File: config.mk
export PLATFORM = asap7
export DESIGN_NAME = sprite_compositor
export DESIGN_NICKNAME = d
export VERILOG_FILES = /design/src/rtl/sprite_compositor.sv
export SDC_FILE = /design/constraint.sdc
export NUM_CORES = 2
export LEC_CHECK = 0
export ABC_AREA = 1
export BUFFER_PORTS_ARGS = -buffer_cell BUFx4_ASAP7_75t_R
export CAP_MARGIN = 20
export CORE_ASPECT_RATIO = 1.25
export CORE_MARGIN = 1
export CORE_UTILIZATION = 40
export CORNER = TC
export CTS_BUF_LIST = BUFx16f_ASAP7_75t_R
export DETAILED_ROUTE_END_ITERATION = 8
export PLACE_DENSITY = 0.61
export SETUP_SLACK_MARGIN = 5.0
export SLEW_MARGIN = 20
export SYNTH_ARGS = -nofsm -noshare
export SYNTH_HDL_FRONTEND = slang
export SYNTH_SLANG_ARGS = --single-unit
File: constraint.sdc
# times in ps, capacitances in fF
create_clock -name Clk -period 2170 [get_ports Clk]
set_input_delay 108.5 -clock Clk [delete_from_list [all_inputs] [get_ports Clk]]
set_output_delay 108.5 -clock Clk [all_outputs]
set_load 2 [all_outputs]
File: src/rtl/sprite_compositor.sv
// Pipelined sprite compositor: priority-encoded sprite hit, shared sprite RAM fetch, colour-keyed output.
// Optional sticky per-slot overlap flags when SPRITE_COLLISION_EN is defined.
module sprite_compositor #(
  parameter int unsigned NUM_SPRITES = 13,
  parameter int unsigned COORD_W     = 10,
  parameter int unsigned ADDR_W      = 19,
  parameter int unsigned COLOR_W     = 24,
  parameter int unsigned RAM_LAT     = 1,
  parameter logic [COLOR_W-1:0] TRANSPARENT = 24'hFF00FF,
  parameter logic [COLOR_W-1:0] BG_COLOR    = 24'h000000,
  parameter logic [COLOR_W-1:0] SOLID_COLOR = 24'hFFFF00
) (
  input  logic                           Clk,
  input  logic                           Reset,
  input  logic                           pixel_valid,
  input  logic [COORD_W-1:0]             DrawX,
  input  logic [COORD_W-1:0]             DrawY,
  input  logic [NUM_SPRITES*COORD_W-1:0] sprite_x,
  input  logic [NUM_SPRITES*COORD_W-1:0] sprite_y,
  input  logic [NUM_SPRITES*COORD_W-1:0] sprite_w,
  input  logic [NUM_SPRITES*COORD_W-1:0] sprite_h,
  input  logic [NUM_SPRITES*ADDR_W-1:0]  sprite_base,
  input  logic [NUM_SPRITES-1:0]         sprite_en,
  input  logic [NUM_SPRITES-1:0]         sprite_solid,
  input  logic                           frame_start,
  output logic [ADDR_W-1:0]              rom_addr,
  input  logic [COLOR_W-1:0]             rom_data,
  output logic [7:0]                     Red,
  output logic [7:0]                     Green,
  output logic [7:0]                     Blue,
  output logic                           pixel_valid_out,
`ifdef SPRITE_COLLISION_EN
  output logic [NUM_SPRITES-1:0]         collision,
`endif
  output logic [$clog2(NUM_SPRITES+1)-1:0] hit_idx
);

  localparam int unsigned IDX_W = $clog2(NUM_SPRITES + 1);
  localparam int unsigned PW    = ((2 * COORD_W > ADDR_W) ? 2 * COORD_W : ADDR_W) + 1;
  localparam logic [IDX_W-1:0] NONE = IDX_W'(NUM_SPRITES);

  logic [NUM_SPRITES-1:0] covered;
  logic                   win_found;
  logic [IDX_W-1:0]       win_idx;
  logic                   win_solid;
  logic [COORD_W-1:0]     win_x, win_y, win_w;
  logic [ADDR_W-1:0]      win_base;
  logic [COORD_W-1:0]     dx, dy;
  logic [PW-1:0]          addr_full;
  logic [ADDR_W-1:0]      next_addr;

  // Edge sums are one bit wider so a sprite hanging off the right/bottom edge never wraps to 0.
  always_comb begin
    covered = '0;
    for (int unsigned i = 0; i < NUM_SPRITES; i++) begin
      logic [COORD_W:0] x0, y0, x1, y1, px, py;
      x0 = {1'b0, sprite_x[i*COORD_W +: COORD_W]};
      y0 = {1'b0, sprite_y[i*COORD_W +: COORD_W]};
      x1 = x0 + {1'b0, sprite_w[i*COORD_W +: COORD_W]};
      y1 = y0 + {1'b0, sprite_h[i*COORD_W +: COORD_W]};
      px = {1'b0, DrawX};
      py = {1'b0, DrawY};
      covered[i] = sprite_en[i]
                && (sprite_w[i*COORD_W +: COORD_W] != '0)
                && (sprite_h[i*COORD_W +: COORD_W] != '0)
                && (px >= x0) && (px < x1)
                && (py >= y0) && (py < y1);
    end
  end

  always_comb begin
    win_found = 1'b0;
    win_idx   = NONE;
    win_solid = 1'b0;
    win_x     = '0;
    win_y     = '0;
    win_w     = '0;
    win_base  = '0;
    for (int unsigned i = 0; i < NUM_SPRITES; i++) begin
      if (covered[i] && !win_found) begin
        win_found = 1'b1;
        win_idx   = IDX_W'(i);
        win_solid = sprite_solid[i];
        win_x     = sprite_x[i*COORD_W +: COORD_W];
        win_y     = sprite_y[i*COORD_W +: COORD_W];
        win_w     = sprite_w[i*COORD_W +: COORD_W];
        win_base  = sprite_base[i*ADDR_W +: ADDR_W];
      end
    end
    dx        = DrawX - win_x;
    dy        = DrawY - win_y;
    addr_full = PW'(win_base) + PW'(dy) * PW'(win_w) + PW'(dx);
    next_addr = (win_found && !win_solid) ? addr_full[ADDR_W-1:0] : '0;
  end

  // Stage k of the tag pipeline lines up with rom_data at k == RAM_LAT.
  logic [RAM_LAT:0] pv;
  logic [RAM_LAT:0] psolid;
  logic [IDX_W-1:0] pidx [RAM_LAT+1];

  always_ff @(posedge Clk or negedge Reset) begin
    if (!Reset) begin
      rom_addr <= '0;
      pv       <= '0;
      psolid   <= '0;
      for (int unsigned k = 0; k <= RAM_LAT; k++) pidx[k] <= NONE;
    end else begin
      rom_addr  <= next_addr;
      pv[0]     <= pixel_valid;
      psolid[0] <= win_solid;
      pidx[0]   <= win_idx;
      for (int unsigned k = 1; k <= RAM_LAT; k++) begin
        pv[k]     <= pv[k-1];
        psolid[k] <= psolid[k-1];
        pidx[k]   <= pidx[k-1];
      end
    end
  end

  logic [COLOR_W-1:0] rgb;

  always_ff @(posedge Clk or negedge Reset) begin
    if (!Reset) begin
      rgb             <= '0;
      pixel_valid_out <= 1'b0;
      hit_idx         <= NONE;
    end else if (!pv[RAM_LAT]) begin
      rgb             <= '0;
      pixel_valid_out <= 1'b0;
      hit_idx         <= NONE;
    end else begin
      pixel_valid_out <= 1'b1;
      hit_idx         <= pidx[RAM_LAT];
      if (pidx[RAM_LAT] == NONE)        rgb <= BG_COLOR;
      else if (psolid[RAM_LAT])         rgb <= SOLID_COLOR;
      else if (rom_data == TRANSPARENT) rgb <= BG_COLOR;
      else                              rgb <= rom_data;
    end
  end

  assign Red   = rgb[COLOR_W-1 -: 8];
  assign Green = rgb[COLOR_W-9 -: 8];
  assign Blue  = rgb[COLOR_W-17 -: 8];

`ifdef SPRITE_COLLISION_EN
  logic [NUM_SPRITES-1:0] overlap;
  logic [NUM_SPRITES-1:0] povl [RAM_LAT+1];

  // covered & (covered-1) is nonzero exactly when two or more slots are covered.
  always_comb begin
    overlap = ((covered & (covered - 1'b1)) != '0) ? covered : '0;
  end

  always_ff @(posedge Clk or negedge Reset) begin
    if (!Reset) begin
      for (int unsigned k = 0; k <= RAM_LAT; k++) povl[k] <= '0;
      collision <= '0;
    end else begin
      povl[0] <= overlap;
      for (int unsigned k = 1; k <= RAM_LAT; k++) povl[k] <= povl[k-1];
      if (frame_start)       collision <= '0;
      else if (pv[RAM_LAT])  collision <= collision | povl[RAM_LAT];
    end
  end
`endif

endmodule

==> results.txt <==
TNS Setup - 0 ps
Largest net degree at the start of global routing - 61
P_int - 0.599 mW
Final slew viol count - 0
Avg Cell Area, Syn - 0.104 um^2
Net Sw Frac - 0.516
Top Family by Delay on Critical Path - simple AND/OR/NAND/NOR gates
Top fanout value on the critical path - 25
Sequential Power Share - 0.040
Clock-pin transition on the worst setup and hold timing paths - 11 ps
Most frequent cell after synthesis - INVx1
CP Buf/Inv Count - 7
Sw Pwr - 0.639 mW
Antenna violation net count after detailed routing - 0
Setup bufs post-CTS - 0
M2 Use GR - 0.357
Unrepaired setup endpoints after global routing - no
CTS root buffer - BUFx16f
CP Capture Type - flop
Maximum vdd drop - 2.79 mV
Total power - 1.24 mW
M4 Usage GRT - 0.0760
CTS tree - built
Max Cap Violations - 0
Vias - 49,018
Setup CP Type - primary input to flop
Starting Density - 0.402
Vias per std cell - 7.97
Share of cells above drive strength 1 - 0.329
CP arrival - 1874 ps
Hold buffers post-CTS - 0
Area of the die - 1450 um^2
Fmax - 542 MHz
WL/cell - 3.29 um
Post-Syn Area - 521 um^2
Min Tclk post-route - 1846 ps
Num CTS Buffers - 9
Leakage - 467 nW
Overflow after GRT - 0
HPWL Detailed - 17,500 um
CP max-delay cell - INVx1
Status - finished, final reports clean
Boundary Pins - 889
Combinational cell fraction of total power - 0.921
CTS Sinks - 60
P&R area growth vs syn - 17.9%
FP Rows - 149
DRC violations left - 0
Power Density - 2020 nW/um^2
GP Congestion - 0.647
Rel. slew slack - 0.235
# nets final - 6,784
M3 usage - 0.318
Number of global-route vias before repair - 43,941
Clock Path Buffers - 2
CP startpoint kind - primary input
CTS H-Tree Depth - 3
Post-Syn Instances - 5,010
Most used routing layer - M2
Post-synth top area cell - NAND2x1
Die H - 42.4 um
Clk network pwr share - 0.038
Clock Latency Late Sink - 49 ps
Top area cells in the synthesized netlist - NAND2x1 (13%), NOR2x1 (8.6%), XOR2x2 (8.3%)
Die width - 34.3 um
Worst path most repeated cell - NOR2x1
Ys flop type - DFFASRHQNx1
Top-area cell type share of the netlist area - 0.131
Required time of the critical path - 2198 ps
Async S/R FF share, synth - 1.00
FF+latch count, synth - 60
Initial DRC Count - 933
Diodes inserted - 0
TritonRoute pass-1 iters - 5
Setup Viol. Count Final - 0
Slew @ Worst Pin - 245 ps
# resized after CTS - 0
Yosys cell types - 45
Port bufs - 887
Sequential area share after synthesis - 0.0436
Total track usage - 0.162
Clk_skew - 3.51 ps
Max stage delay on crit path - 98 ps
Core area - 1300 um^2
Routed wire length - 20,200 um
Yosys warning total - 1
First-pass GRT wire length - 28,100 um
Final hold vios - 0
Fin crit share - 0.851
Top cells by count, synth - INVx1 (836), NAND2x1 (780), NOR2x1 (514)
Worst hold path class - flop to flop
==> metal layers <==
metal  part of all wire  wire, um  up-vias
M2                 0.33      6690    26979
M6              0.00020         4        2
M7             0.000049         1        -
M5                0.041       820        8
M1                    -         -    17656
M4                 0.17      3390      523
M3                 0.46      9300     3850
==> worst register-to-register path: stages, from the launching register on <==
cell and delay (ps):
DFFASRHQNx1 63, INVx1 36, OA21x2 57, AND2x2 45
AND3x1 31
==> cells by family after synthesis <==
group	share of synthesized area
simple gates	0.359
compound gates	0.305
buf+inv	0.104
xor+xnor	0.109
fa+ha+maj	0.0783
flops	0.0436
other cells	0.0000839
==> area by class of cell <==
| cell class | instances | area, um^2 |
|---|---|---|
| repair buffers | 916 | 93.4 |
| well taps | 373 | 10.9 |
| tie cells | 60 | 2.62 |
| inverters | 847 | 37.3 |
| multi-input cells | 3878 | 444 |
| clock buffers | 9 | 2.89 |
| flip-flops and latches | 60 | 22.7 |
| fillers | 7422 | 683 |
| clock inverters | 7 | 0.627 |
==> power by group through the flow <==
| stage | Clock, mW | Combinational [mW] | Sequential [mW] |
|---|---|---|---|
| 2_1_floorplan | 0 | 0.965 | 0.0497 |
| 3_3_place_gp | 0 | 1.13 | 0.0501 |
| 3_5_place_dp | 0 | 1.14 | 0.0502 |
| 4_1_cts | 0.0480 | 1.14 | 0.0497 |
| 5_1_grt | 0.0494 | 1.19 | 0.0500 |
| 6_report | 0.0477 | 1.14 | 0.0496 |
==> final timing paths <==
path                            startpoint           end  slack, ps  cells after the start
worst min register to register   psolid[0]     psolid[1]         44                      1
min in group asynchronous            Reset   rom_addr[3]         77                      1
worst max-delay path              DrawX[0]  rom_addr[18]        324                     54
worst min-delay path             psolid[0]     psolid[1]         44                      1
max in group asynchronous            Reset       pidx[4]       1985                      1
worst max register to register       pv[1]        rgb[3]       1919                      4
==> layout by cell type (no fill, tap or decap), types with 5 or more instances in the layout <==
cell type and n:
AO22x1 100, OAI21x1 228, NAND2x1 780, AO32x1 10, OA21x2 149, AO21x1 203, TIEHIx1 60, BUFx4 887
OR2x2 56, NOR2x1 514, NOR3x1 35, BUFx16f 9, INVx2 16, AND3x1 130, AOI21x1 236, AOI221x1 36
OA22x2 44, OAI22x1 33, NAND3x2 6, NAND3x1 58, NOR2x2 13, MAJx2 45, OR4x1 44, AO221x1 121
DFFASRHQNx1 60, AND5x1 43, AND2x2 229, OA211x2 44, BUFx3 24, AOI211x1 11, BUFx6f 5, OR5x1 12
XOR2x2 270, XNOR2x2 82, FAx1 171, AND4x1 9, OR3x1 54, NAND2x2 9, AOI22x1 93, INVx1 832
==> per-stage QoR <==
step,utilization,instances,hold slack (ps),worst slack [ps],instance area [um^2]
detailed placement,0.471,6134,47.2,256,611
floorplan,-,5069,46.6,550,524
finish,0.474,6150,44.1,324,614
global placement,0.471,6134,46.9,267,611
CTS,0.474,6150,44.2,312,614
global route,0.474,6150,44.7,248,614
==> registers in the layout (all words and copies together) (netlist names) <==
name,cells
pixel_valid_out,1
pv,2
rom_addr,19
pidx,8
rgb,24
hit_idx,4
psolid,2
No activity file was read; power rests on OpenSTA's default activity.
